$ cat src/rtl/tpumac_row.sv
// One row of signed MAC cells: A ripples left-to-right one column per enabled
// cycle, B and C are per column, with optional saturation and sticky overflow.
module tpumac_row #(
  parameter int COLS     = 4,
  parameter int BITS_AB  = 8,
  parameter int BITS_C   = 16,
  parameter int SATURATE = 0
) (
  input  logic                      clk,
  input  logic                      rst_n,
  input  logic                      en,
  input  logic                      WrEn,
  input  logic                      clr,
  input  logic [BITS_AB-1:0]        Ain,
  input  logic [COLS*BITS_AB-1:0]   Bin,
  input  logic [COLS*BITS_C-1:0]    Cin,
  output logic [BITS_AB-1:0]        Aout,
  output logic [COLS*BITS_AB-1:0]   Bout,
  output logic [COLS*BITS_C-1:0]    Cout,
  output logic [COLS-1:0]           ovf
);

  localparam int PW = 2 * BITS_AB;
  localparam logic [BITS_C-1:0] C_MAX = {1'b0, {(BITS_C-1){1'b1}}};
  localparam logic [BITS_C-1:0] C_MIN = {1'b1, {(BITS_C-1){1'b0}}};

  // Registered A of every column; column gi reads column gi-1 as its input.
  logic [COLS-1:0][BITS_AB-1:0] a_tap;

  genvar gi;
  generate
    for (gi = 0; gi < COLS; gi++) begin : g_col
      logic [BITS_AB-1:0]        a_reg;
      logic [BITS_AB-1:0]        b_reg;
      logic [BITS_C-1:0]         c_reg;
      logic [BITS_C-1:0]         c_next;
      logic [BITS_C-1:0]         c_acc;
      logic                      ovf_reg;
      logic                      ovf_next;
      logic signed [BITS_AB-1:0] a_col;
      logic signed [BITS_AB-1:0] b_col;
      logic signed [PW-1:0]      prod;
      logic [BITS_C:0]           sum;
      logic                      sum_ovf;

      if (gi == 0) begin : g_head
        assign a_col = Ain;
      end else begin : g_tail
        assign a_col = a_tap[gi-1];
      end

      assign b_col = Bin[gi*BITS_AB +: BITS_AB];

      // Multiply the operands arriving this cycle, not the registered copies.
      assign prod = a_col * b_col;

      // One guard bit is enough: |prod| is far below 2^BITS_C.
      assign sum = {c_reg[BITS_C-1], c_reg}
                 + {{(BITS_C+1-PW){prod[PW-1]}}, prod};
      assign sum_ovf = sum[BITS_C] ^ sum[BITS_C-1];

      always_comb begin
        c_acc = sum[BITS_C-1:0];
        if (SATURATE != 0 && sum_ovf) begin
          c_acc = sum[BITS_C] ? C_MIN : C_MAX;
        end
      end

      always_comb begin
        c_next   = c_reg;
        ovf_next = ovf_reg;
        if (clr) begin
          c_next   = '0;
          ovf_next = 1'b0;
        end else if (WrEn) begin
          c_next   = Cin[gi*BITS_C +: BITS_C];
          ovf_next = 1'b0;
        end else if (en) begin
          c_next   = c_acc;
          ovf_next = ovf_reg | sum_ovf;
        end
      end

      always_ff @(posedge clk or negedge rst_n) begin
        if (!rst_n) begin
          a_reg   <= '0;
          b_reg   <= '0;
          c_reg   <= '0;
          ovf_reg <= 1'b0;
        end else begin
          // A/B shift on en regardless of clr/WrEn.
          if (en) begin
            a_reg <= a_col;
            b_reg <= b_col;
          end
          c_reg   <= c_next;
          ovf_reg <= ovf_next;
        end
      end

      assign a_tap[gi]                    = a_reg;
      assign Bout[gi*BITS_AB +: BITS_AB]  = b_reg;
      assign Cout[gi*BITS_C +: BITS_C]    = c_reg;
      assign ovf[gi]                      = ovf_reg;
    end
  endgenerate

  assign Aout = a_tap[COLS-1];

endmodule

$ cat config.mk
export PLATFORM = ihp-sg13g2
export DESIGN_NAME = tpumac_row
export DESIGN_NICKNAME = d
export VERILOG_FILES = /design/src/rtl/tpumac_row.sv
export SDC_FILE = /design/constraint.sdc
export NUM_CORES = 1
export LEC_CHECK = 0
export BUFFER_PORTS_ARGS = -buffer_cell sg13g2_buf_2
export CAP_MARGIN = 20
export CORE_UTILIZATION = 32
export DETAILED_ROUTE_END_ITERATION = 7
export PLACE_DENSITY_LB_ADDON = 0.08
export SETUP_SLACK_MARGIN = 0.5
export SLEW_MARGIN = 40
export SYNTH_ARGS = -nofsm -noshare
export SYNTH_HDL_FRONTEND = slang
export SYNTH_SLANG_ARGS = --single-unit
$ cat constraint.sdc
create_clock -name clk -period 5.29 [get_ports clk]
set_clock_uncertainty 0.1 [all_clocks]
set_input_delay 0.2645 -clock clk [delete_from_list [all_inputs] [get_ports clk]]
set_output_delay 0.2645 -clock clk [all_outputs]
set_load 0.02 [all_outputs]
==> results.md, run 1 <==
* Multi-input logic area at 29080 um2
* Max Clock Freq at 255.4 MHz
* First-pass GRT wire length at 162900 um
* Pwr/cell area at 245.6 nW/um2
* DIE AREA at 151700 um2
* Sum of negative setup slack at 0 ns
* GPL Wtd Cong at 0.5276
* Post-CTS sizing at 0
* Minimum clock period at 3.915 ns
* Syn nets at 3551
* Detailed placement HPWL at 89780 um
* Initial cell density of the core at 32.30%
* Hold Path Origin: Cin[21]
* Initial antenna violation count at 0
* # DRC at 0
* Layout area overhead at 7.155%
* Clock sink count at 132
* Total power at 10.59 mW
* Core box area at 124500 um2
* All-Layer GR Usage at 9.141%
* Fin cells at 3636
* Placed cell count at 3538
* Peak VDD IR at 9.240 mV
* Drt pass-1 iters at 5
* Via count at 22.84k
* Post-route setup slack at 1.375 ns
* Drt wl/cell at 29.74 um
* Yosys warns at 1
* Pins over their fanout limit at 1
* Failing checks: max-fanout violations
* Run status: complete, but fails checks
* Filler cells at 8478
* Clock H-tree levels at 5
* Antenna Cells at 0
* Port bufs at 216
* Post-Route WL at 108100 um
* Slew margin rel. at 64.17%
* Number of nets still failing antenna checks after routing at 0
* Die Height at 389.5 um
* TritonCTS clock tree: built
* Largest net degree at the start of global routing at 17
* Final slew viol count at 0
* Root Buffer: buf_16
* Worst EP arrival at 3.99 ns
* Most frequent cells in the layout: nand2_1 (476), xnor2_1 (452), o21ai_1 (334)
* Layer with the highest usage: Metal2
* Netlist Area Pre-Place at 40220 um2
* Max FO, Critical Path at 8
* FP Rows at 93
* Hold Vio Cnt, Final at 0
* Final period util at 74.01%
* Metal4 GRT Util at 0.1820%
* Hold Crit Class: in2reg
* Num CTS Buffers at 49
* Worst EP required at 5.36 ns
* Start point of the critical path: Bin[10]
* Max reg flops at 64
* Vias in the first global route at 22.85k
* Metal4 routed WL at 2983 um
* Syn Inst Count at 3442
* Sequential cell area fraction in the yosys report at 16.08%
* Taps Inserted at 0
* Worst slew pin tran at 0.8984 ns
* RSZ-0062 raised after global routing: false
* Post-layout net count at 3743
* Final Setup Violations at 0
* CP Class: in2reg
* Synth unique cells at 38
* R2R Setup Slk at 1.52 ns
* DRT iter0 DRCs at 1174
* Die Wd at 389.5 um
* CTS max path bufs at 3
* Clock transition at path regs at 0.02 ns
* Wire length on Metal2 at 54640 um
* Hold_ws at 0.05319 ns
* Vias per inst at 6.281
* Crit end category: flop
* Reg2reg start: g_col[1].a_reg[1]
* P_leak at 5265 nW
* GR Util Metal3 at 15.63%
* Commonest non-fill, non-tap cell in the layout: nand2_1
* I/O pin count at 217
* Max Cap Violations at 0
* Pre-CTS setup slack at 1.457 ns
* Avg Cell Area, Syn at 11.68 um2
* WL Metal3 at 50510 um
* Critical Path Source Type: input port
* Reg area at 6467 um2
* # Post-CTS Setup Buffers at 0
* Metal2 Usage GRT at 21.23%
* Clock Latency Late Sink at 0.31 ns
* Share of cells above drive strength 1 at 8.031%
* Remaining global-route overflow at 0
* Yosys reg bits at 132
per-layer routing:
metal,vias to the layer above,part of all wire [%]
Metal1,11830,-
Metal2,10560,51
Metal3,444,47
Metal4,4,2.8
Metal5,-,0.0046
synth_stat cells:
master | instances | area share [%]
buf_4 | 35 | 1.3
nor2_2 | 2 | 0.054
buf_16 | 5 | 0.56
nor2_1 | 300 | 5.4
xnor2_1 | 452 | 16
a221oi_1 | 50 | 1.8
nor4_2 | 2 | 0.11
inv_2 | 4 | 0.072
or2_1 | 50 | 1.1
o21ai_1 | 334 | 7.5
buf_1 | 228 | 4.1
a21oi_1 | 267 | 6.0
a21oi_2 | 7 | 0.25
nand4_1 | 37 | 1.0
and2_1 | 65 | 1.5
a21o_1 | 65 | 2.1
or4_1 | 3 | 0.11
nor4_1 | 4 | 0.11
mux2_1 | 85 | 3.8
nand2b_1 | 91 | 2.1
a22oi_1 | 118 | 3.2
and3_1 | 11 | 0.35
dfrbpq_1 | 132 | 16
buf_2 | 69 | 1.6
nand2_2 | 6 | 0.16
or3_1 | 12 | 0.38
inv_1 | 134 | 1.8
and2_2 | 1 | 0.027
nor2b_2 | 1 | 0.032
nor3_1 | 38 | 0.86
and4_1 | 6 | 0.22
nor2b_1 | 58 | 1.3
nand3b_1 | 19 | 0.60
buf_8 | 38 | 2.2
nand2_1 | 476 | 8.6
nor3_2 | 4 | 0.16
xor2_1 | 142 | 5.1
nand3_1 | 91 | 2.1
logic make-up (layout without fill, tap and decap cells):
logic type,count (synthesis),count (layout),synth area share (%)
buffers and inverters,513,707,11.61
DFF,132,132,16.08
muxes,85,85,3.835
xor gates and xnor gates,594,594,21.44
and+or+nand+nor,1277,1277,26.18
AOI/OAI and AO/OA,841,841,20.85
area by class of cell:
class / instances / area share, %
Clock inverter: 4 / 0.05052
Timing Repair Buffer: 516 / 10.55
Clock buffer: 49 / 5.157
Sequential cell: 132 / 15.01
Inverter: 138 / 1.760
Multi-Input combinational cell: 2797 / 67.48
per-stage QoR:
stage / instance area [um2] / utilization, %
4_1_cts: 43050 / 34.57
5_1_grt: 43100 / 34.61
3_5_place_dp: 40120 / 32.21
3_3_place_gp: 40120 / 32.21
2_1_floorplan: 40220 / -
6_report: 43100 / 34.61
critical path, cell delays in order:
cell,delay (ns)
dlygate4sd3_1,0.34
buf_2,0.09
buf_1,0.14
buf_1,0.20
a22oi_1,0.11
o21ai_1,0.22
xnor2_1,0.15
xnor2_1,0.15
xor2_1,0.21
xnor2_1,0.13
nor3_1,0.22
a21o_1,0.23
nand4_1,0.18
a221oi_1,0.23
nand3b_1,0.14
a21oi_2,0.08
o21ai_1,0.20
a21oi_2,0.12
o21ai_1,0.25
mux2_1,0.17
and4_1,0.15
power breakdown:
group	switching, mW	internal, mW	total [mW]
sequential	0.239	1.63	1.87
combinational	3.99	2.87	6.86
clock	0.509	1.34	1.86
total	4.74	5.84	10.6
final timing paths:
kind,to,cells after the start
setup / recovery,g_col[1].ovf_reg,21
hold / removal,g_col[1].c_reg[5],3
setup reg to reg,g_col[2].ovf_reg,20
hold reg to reg,g_col[0].b_reg[3],1
max in group asynchronous,g_col[3].c_reg[0],6
min in group asynchronous,g_col[0].b_reg[6],1
timing repair:
action	4_1_cts	5_1_grt
setup endpoints to repair	0	0
hold buffers	42	3
hold endpoints to repair	42	3
Power figures use the tool's default switching activity.
==> run 2, diff against run 1 <==
==> constraint.sdc (replaced) <==
create_clock -name clk -period 3.2 [get_ports clk]
set_clock_uncertainty 0.1 [all_clocks]
set_input_delay 0.16 -clock clk [delete_from_list [all_inputs] [get_ports clk]]
set_output_delay 0.16 -clock clk [all_outputs]
set_load 0.02 [all_outputs]
==> results.md, run 2 (synthesized netlist as in run 1, its figures left out) <==
* Num CTS Buffers at 49 (unchanged)
* Detailed placement HPWL at 94200 um (+4.9%)
* Failing checks: max-fanout violations, negative setup slack
* Hold Path End: g_col[1].b_reg[4]
* WHS Path Cells at 2 (-1)
* I/O pin count at 217 (unchanged)
* Metal2 Usage GRT at 22.79% (+1.6 points)
* Peak VDD IR at 15.16 mV (+64%)
* Number of nets still failing antenna checks after routing at 0 (unchanged)
* Multi-input logic area at 29550 um2 (+1.6%)
* Vias per inst at 5.900 (-6.1%)
* Clock sink count at 132 (unchanged)
* Worst EP required at 3.29 ns (-2.07 ns)
* Metal4 GRT Util at 0.3750% (+0.19 points)
* Max FO, Critical Path at 3 (-5)
* Clock transition at path regs at 0.02 ns (about the same)
* Slowest stage delay, CP at 0.21 ns (-0.13 ns)
* Run status: complete, but fails checks
* Post-Route WL at 117100 um (+8.3%)
* Slew margin rel. at 81.49% (+17 points)
* Cell mode on critical path: buf_1
* Largest net degree at the start of global routing at 17 (unchanged)
* Post-DP Area at 42940 um2 (+7.0%)
* Max Cap Violations at 0 (unchanged)
* Sum of negative setup slack at -0.1975 ns (-0.1975 ns)
* Final period util at 104.4%
* Final slew viol count at 0 (unchanged)
* Most frequent cells in the layout: buf_1 (779), xnor2_1 (452), nand2_1 (443)
* Post-route setup slack at -0.1423 ns (-1.517 ns)
* Port bufs at 216 (unchanged)
* Worst slew pin tran at 0.4641 ns (-0.4344 ns)
* Die Height at 389.5 um (unchanged)
* P_leak at 4901 nW (-6.9%)
* Antenna Cells at 0 (unchanged)
* First-pass GRT wire length at 175300 um (+7.7%)
* Die Wd at 389.5 um (unchanged)
* Critical Path Source Type: flop
* Clock Latency Late Sink at 0.31 ns (about the same)
* Share of cells above drive strength 1 at 13.47% (+5.4 points)
* Pins over their fanout limit at 1 (unchanged)
* Max Clock Freq at 299.2 MHz
* Slowest CP cell: dfrbpq_2
* R2R Setup Slk at -0.14 ns (-1.66 ns)
* CTS max path bufs at 3 (unchanged)
* RSZ-0062 raised after global routing: true
* Hold Path Origin: Bin[12]
* # DRC at 0 (unchanged)
* Post-layout net count at 4454 (+19%)
* Crit end category: flop
* Final instance area at 50040 um2 (+16%)
* Vias in the first global route at 25.22k (+10%)
* CP Class: reg2reg
* Hold Vio Cnt, Final at 0 (unchanged)
* Largest delay contributor family on the critical path: buffers and inverters
* Drt pass-1 iters at 5 (unchanged)
* Minimum clock period at 3.342 ns
* DRT iter0 DRCs at 1439 (+23%)
* Hold Crit Class: in2reg
* Initial cell density of the core at 32.30% (unchanged)
* GR Util Metal3 at 16.52% (+0.89 points)
* TritonCTS clock tree: built
* Pre-CTS setup slack at -0.05499 ns (-1.512 ns)
* GPL Wtd Cong at 0.5282 (+0.11%)
* Remaining global-route overflow at 0 (unchanged)
* Core box area at 124500 um2 (unchanged)
* Drt wl/cell at 26.93 um (-9.5%)
* Worst EP arrival at 3.43 ns (-0.56 ns)
* Hold_ws at 0.06194 ns (+0.008746 ns)
* DIE AREA at 151700 um2 (unchanged)
* Reg-to-reg endpoint: g_col[3].c_reg[3]
* Filler cells at 8246 (-2.7%)
* Layout area overhead at 24.42%
* Clock H-tree levels at 5 (unchanged)
* Taps Inserted at 0 (unchanged)
* Initial antenna violation count at 0 (unchanged)
* FP Rows at 93 (unchanged)
* Reg2reg start: g_col[2].a_reg[0]
* Via count at 25.67k (+12%)
* Layer with the highest usage: Metal2
* Worst R2R Path Depth at 40 (+100%)
* Pwr/cell area at 413.5 nW/um2 (+68%)
* All-Layer GR Usage at 9.779% (+0.64 points)
* Reg area at 6519 um2 (+0.81%)
* Root Buffer: buf_16
* WP buf/inv at 29 (+25)
* Max reg flops at 64 (unchanged)
* Commonest non-fill, non-tap cell in the layout: buf_1
* Final Setup Violations at 2 (+2)
==> run 2: cell count changes in the layout (fill, tap and decap cells not counted), sizes merged <==
cell and change:
buf +681, dlygate4sd3 +33
==> run 2: worst max path at each step <==
stage                      startpoint                 end  slack, ns  cells past startpoint
finish              g_col[2].a_reg[0]   g_col[3].c_reg[3]      -0.14                     40
global route        g_col[2].a_reg[0]   g_col[3].c_reg[3]      -0.28                     40
CTS                 g_col[2].a_reg[6]  g_col[3].c_reg[12]       0.16                     28
detailed placement            Bin[10]    g_col[1].ovf_reg      -0.05                     22
global placement              Bin[10]    g_col[1].ovf_reg       0.02                     21
floorplan           g_col[2].a_reg[7]    g_col[3].ovf_reg       0.32                     22
==> run 2: where the power goes <==
part | switching (mW) | internal, mW
clock network | 0.844 | 2.23
registers | 0.347 | 2.71
logic | 7.96 | 6.59
total | 9.16 | 11.5
==> run 2: per-stage QoR <==
| stage | std cells | util (%) | power (mW) |
|---|---|---|---|
| global placement | 3865 | 34.48 | 15.54 |
| floorplan | 3442 | - | 12.31 |
| detailed placement | 3865 | 34.48 | 15.71 |
| global route | 4350 | 40.18 | 22.43 |
| CTS | 4271 | 39.38 | 20.01 |
| finish | 4350 | 40.18 | 20.69 |
==> run 2: area by class of cell <==
| class | instances | share of cell area (%) |
|---|---|---|
| Clock buffer | 52 | 4.485 |
| Clock inverter | 4 | 0.04351 |
| Inverter | 138 | 1.519 |
| Multi-Input combinational cell | 2797 | 59.07 |
| Sequential cell | 132 | 13.03 |
| Timing Repair Buffer | 1227 | 21.86 |
==> run 2: per-layer routing <==
metal   wire [um]  up-vias  part of all wire [%]
Metal5         48        -                 0.041
Metal4       4048        5                   3.5
Metal3      54110      618                    46
Metal2      58930    11770                    50
Metal1          -    13270                     -
==> run 2: timing repair <==
action / 4_1_cts / 5_1_grt
endpoints found under the setup margin: 32 / 40
hold buffers: 78 / 0
setup buffers: 272 / 79
pin swaps: 176 / 168
endpoints found under the hold margin: 77 / 0
resized for setup: 112 / 104
==> run 2: worst reg2reg max path, delay by kind of cell, from the launching register on <==
family                    cells  stage delay, ns
buffers and inverters        29            2.08
xor gates and xnor gates      1            0.10
DFF                           1            0.21
AOI/OAI and AO/OA             5            0.33
and+or+nand+nor               5            0.43
==> run 3, diff against run 2 <==
--- a/config.mk
+++ b/config.mk
@@ -7,7 +7,7 @@
 export LEC_CHECK = 0
 export BUFFER_PORTS_ARGS = -buffer_cell sg13g2_buf_2
 export CAP_MARGIN = 20
-export CORE_UTILIZATION = 32
+export CORE_UTILIZATION = 58
 export DETAILED_ROUTE_END_ITERATION = 7
 export PLACE_DENSITY_LB_ADDON = 0.08
 export SETUP_SLACK_MARGIN = 0.5
==> results.md, run 3 (synthesized netlist as in run 1, its figures left out) <==
* Max Cap Violations at 0 (unchanged)
* Die Wd at 298.3 um (-23%)
* Vias per inst at 6.248 (+5.9%)
* Detailed placement HPWL at 78620 um (-17%)
* Slew margin rel. at 74.70% (-6.8 points)
* Hold Vio Cnt, Final at 0 (unchanged)
* Clock Latency Late Sink at 0.39 ns (+0.08 ns)
* CTS max path bufs at 3 (unchanged)
* Hold Crit Class: in2reg
* Peak VDD IR at 19.92 mV (+31%)
* All-Layer GR Usage at 14.42% (+4.6 points)
* Reg2reg start: g_col[2].a_reg[4]
* Largest net degree at the start of global routing at 17 (unchanged)
* Pre-CTS setup slack at -0.06895 ns (-0.01397 ns)
* Root Buffer: buf_8
* P_leak at 1591 nW (-68%)
* GPL Wtd Cong at 0.5323 (+0.78%)
* Wire length on Metal2 at 52850 um (-10%)
* FP Rows at 69 (-26%)
* CP Class: reg2reg
* Max FO, Critical Path at 5 (+2)
* WL Metal3 at 42100 um (-22%)
* Post-layout net count at 4273 (-4.1%)
* R2R Setup Slk at -0.10 ns (+0.04 ns)
* Antenna Cells at 0 (unchanged)
* Metal4 routed WL at 8334 um (+110%)
* WP buf/inv at 25 (-14%)
* Vias in the first global route at 23.71k (-6.0%)
* Worst EP required at 3.34 ns (+0.05 ns)
* Num CTS Buffers at 49 (unchanged)
* Cell mode on critical path: buf_1
* Post-route setup slack at -0.1030 ns (+0.03924 ns)
* Clock transition at path regs at 0.03 ns (about the same)
* Initial antenna violation count at 0 (unchanged)
* Worst slew pin tran at 0.6345 ns (+0.1704 ns)
* Crit end category: flop
* Largest delay contributor family on the critical path: buffers and inverters
* Layout area overhead at 18.66%
* Total power at 18.97 mW (-8.3%)
* Worst EP arrival at 3.44 ns (about the same)
* Drt pass-1 iters at 5 (unchanged)
* TritonCTS clock tree: built
* DIE AREA at 89000 um2 (-41%)
* Max reg flops at 64 (unchanged)
* Pwr/cell area at 397.4 nW/um2 (-3.9%)
* Slowest CP cell: dfrbpq_2
* Reg-to-reg endpoint: g_col[3].c_reg[5]
* Core box area at 68610 um2 (-45%)
* Failing checks: max-fanout violations, negative setup slack
* Pins over their fanout limit at 1 (unchanged)
* Final period util at 103.2% (-1.2 points)
* RSZ-0062 raised after global routing: true
* Port bufs at 216 (unchanged)
* Taps Inserted at 0 (unchanged)
* Initial cell density of the core at 58.62% (+26 points)
* Run status: complete, but fails checks
* Commonest non-fill, non-tap cell in the layout: buf_1
* First-pass GRT wire length at 156300 um (-11%)
* WHS Path Cells at 3 (+1)
* Top layer in use: Metal5
* Via count at 26.06k (+1.5%)
* Most frequent cells in the layout: buf_1 (628), xnor2_1 (452), nand2_1 (443)
* Drt wl/cell at 24.77 um (-8.0%)
* Final Setup Violations at 5 (+3)
* Sum of negative setup slack at -0.2615 ns (-0.06405 ns)
* Die Height at 298.3 um (-23%)
* Critical Path Source Type: flop
* Max Clock Freq at 302.8 MHz (+1.2%)
* # DRC at 0 (unchanged)
* Hold Path End: g_col[0].a_reg[4]
* Hold Path Origin: Ain[4]
* Clock H-tree levels at 5 (unchanged)
* Final slew viol count at 0 (unchanged)
* I/O pin count at 217 (unchanged)
* Clock sink count at 132 (unchanged)
* Post-Route WL at 103300 um (-12%)
* Minimum clock period at 3.303 ns (-0.03924 ns)
* DRT iter0 DRCs at 2126 (+48%)
* Number of nets still failing antenna checks after routing at 0 (unchanged)
* Remaining global-route overflow at 0 (unchanged)
* Slowest stage delay, CP at 0.23 ns (+0.02 ns)
* Share of cells above drive strength 1 at 12.76% (-0.71 points)
* Worst R2R Path Depth at 34 (-15%)
-- run 3: area by class of cell --
cell class                 count  area, um2
clock buffer                  53       1533
sequential                   132       6519
inverter                     138      760.2
timing repair buffer        1046       9471
multi-input combinational   2797      29420
fill                        3603      20880
clock inverter                 4      21.77
-- run 3: per-stage QoR --
| stage | utilization (%) | instances | hold slack (ns) | cell area [um2] |
|---|---|---|---|---|
| final | 69.56 | 4170 | 0.03845 | 47720 |
| after detailed placement | 60.91 | 3717 | 0.2093 | 41790 |
| after global routing | 69.56 | 4170 | 0.01511 | 47720 |
| after global placement | 60.91 | 3717 | 0.2087 | 41790 |
| after floorplan | - | 3442 | 0.1556 | 40440 |
| after CTS | 68.39 | 4086 | 0.003556 | 46920 |
-- run 3: how the worst max path moves through the flow --
stage                      start                 end  slack [ns]  depth (start not counted)
2_1_floorplan  g_col[2].a_reg[7]    g_col[3].ovf_reg        0.32                         22
3_3_place_gp              Ain[2]  g_col[0].c_reg[14]       -0.03                         21
3_5_place_dp   g_col[0].a_reg[2]    g_col[1].ovf_reg       -0.07                         20
4_1_cts        g_col[0].a_reg[2]    g_col[1].ovf_reg        0.13                         22
5_1_grt        g_col[2].a_reg[4]   g_col[3].c_reg[5]       -0.27                         34
6_report       g_col[2].a_reg[4]   g_col[3].c_reg[5]       -0.10                         34
-- run 3: routing by layer --
| layer | up-vias | GRT usage (%) |
|---|---|---|
| Metal3 | 1313 | 21.27 |
| Metal4 | 8 | 0.8761 |
| Metal2 | 11820 | 37.22 |
| Metal1 | 12920 | - |
| Metal5 | - | 0 |
-- run 3: power by group --
part	internal [mW]	switching, mW
Combinational	6.15	7.54
Clock	1.50	0.714
Sequential	2.71	0.348
Total	10.4	8.61
-- run 3: timing repair --
action,4_1_cts,5_1_grt
pin swaps,219,128
gates cloned,0,0
hold buffers,75,1
resized for setup,134,44
hold endpoints to repair,74,1
setup buffers,237,83
endpoints found under the setup margin,30,36
-- run 3: worst min-delay path, stage by stage --
cell and delay (ns):
buf_2 0.11, buf_1 0.10, mux2_1 0.11
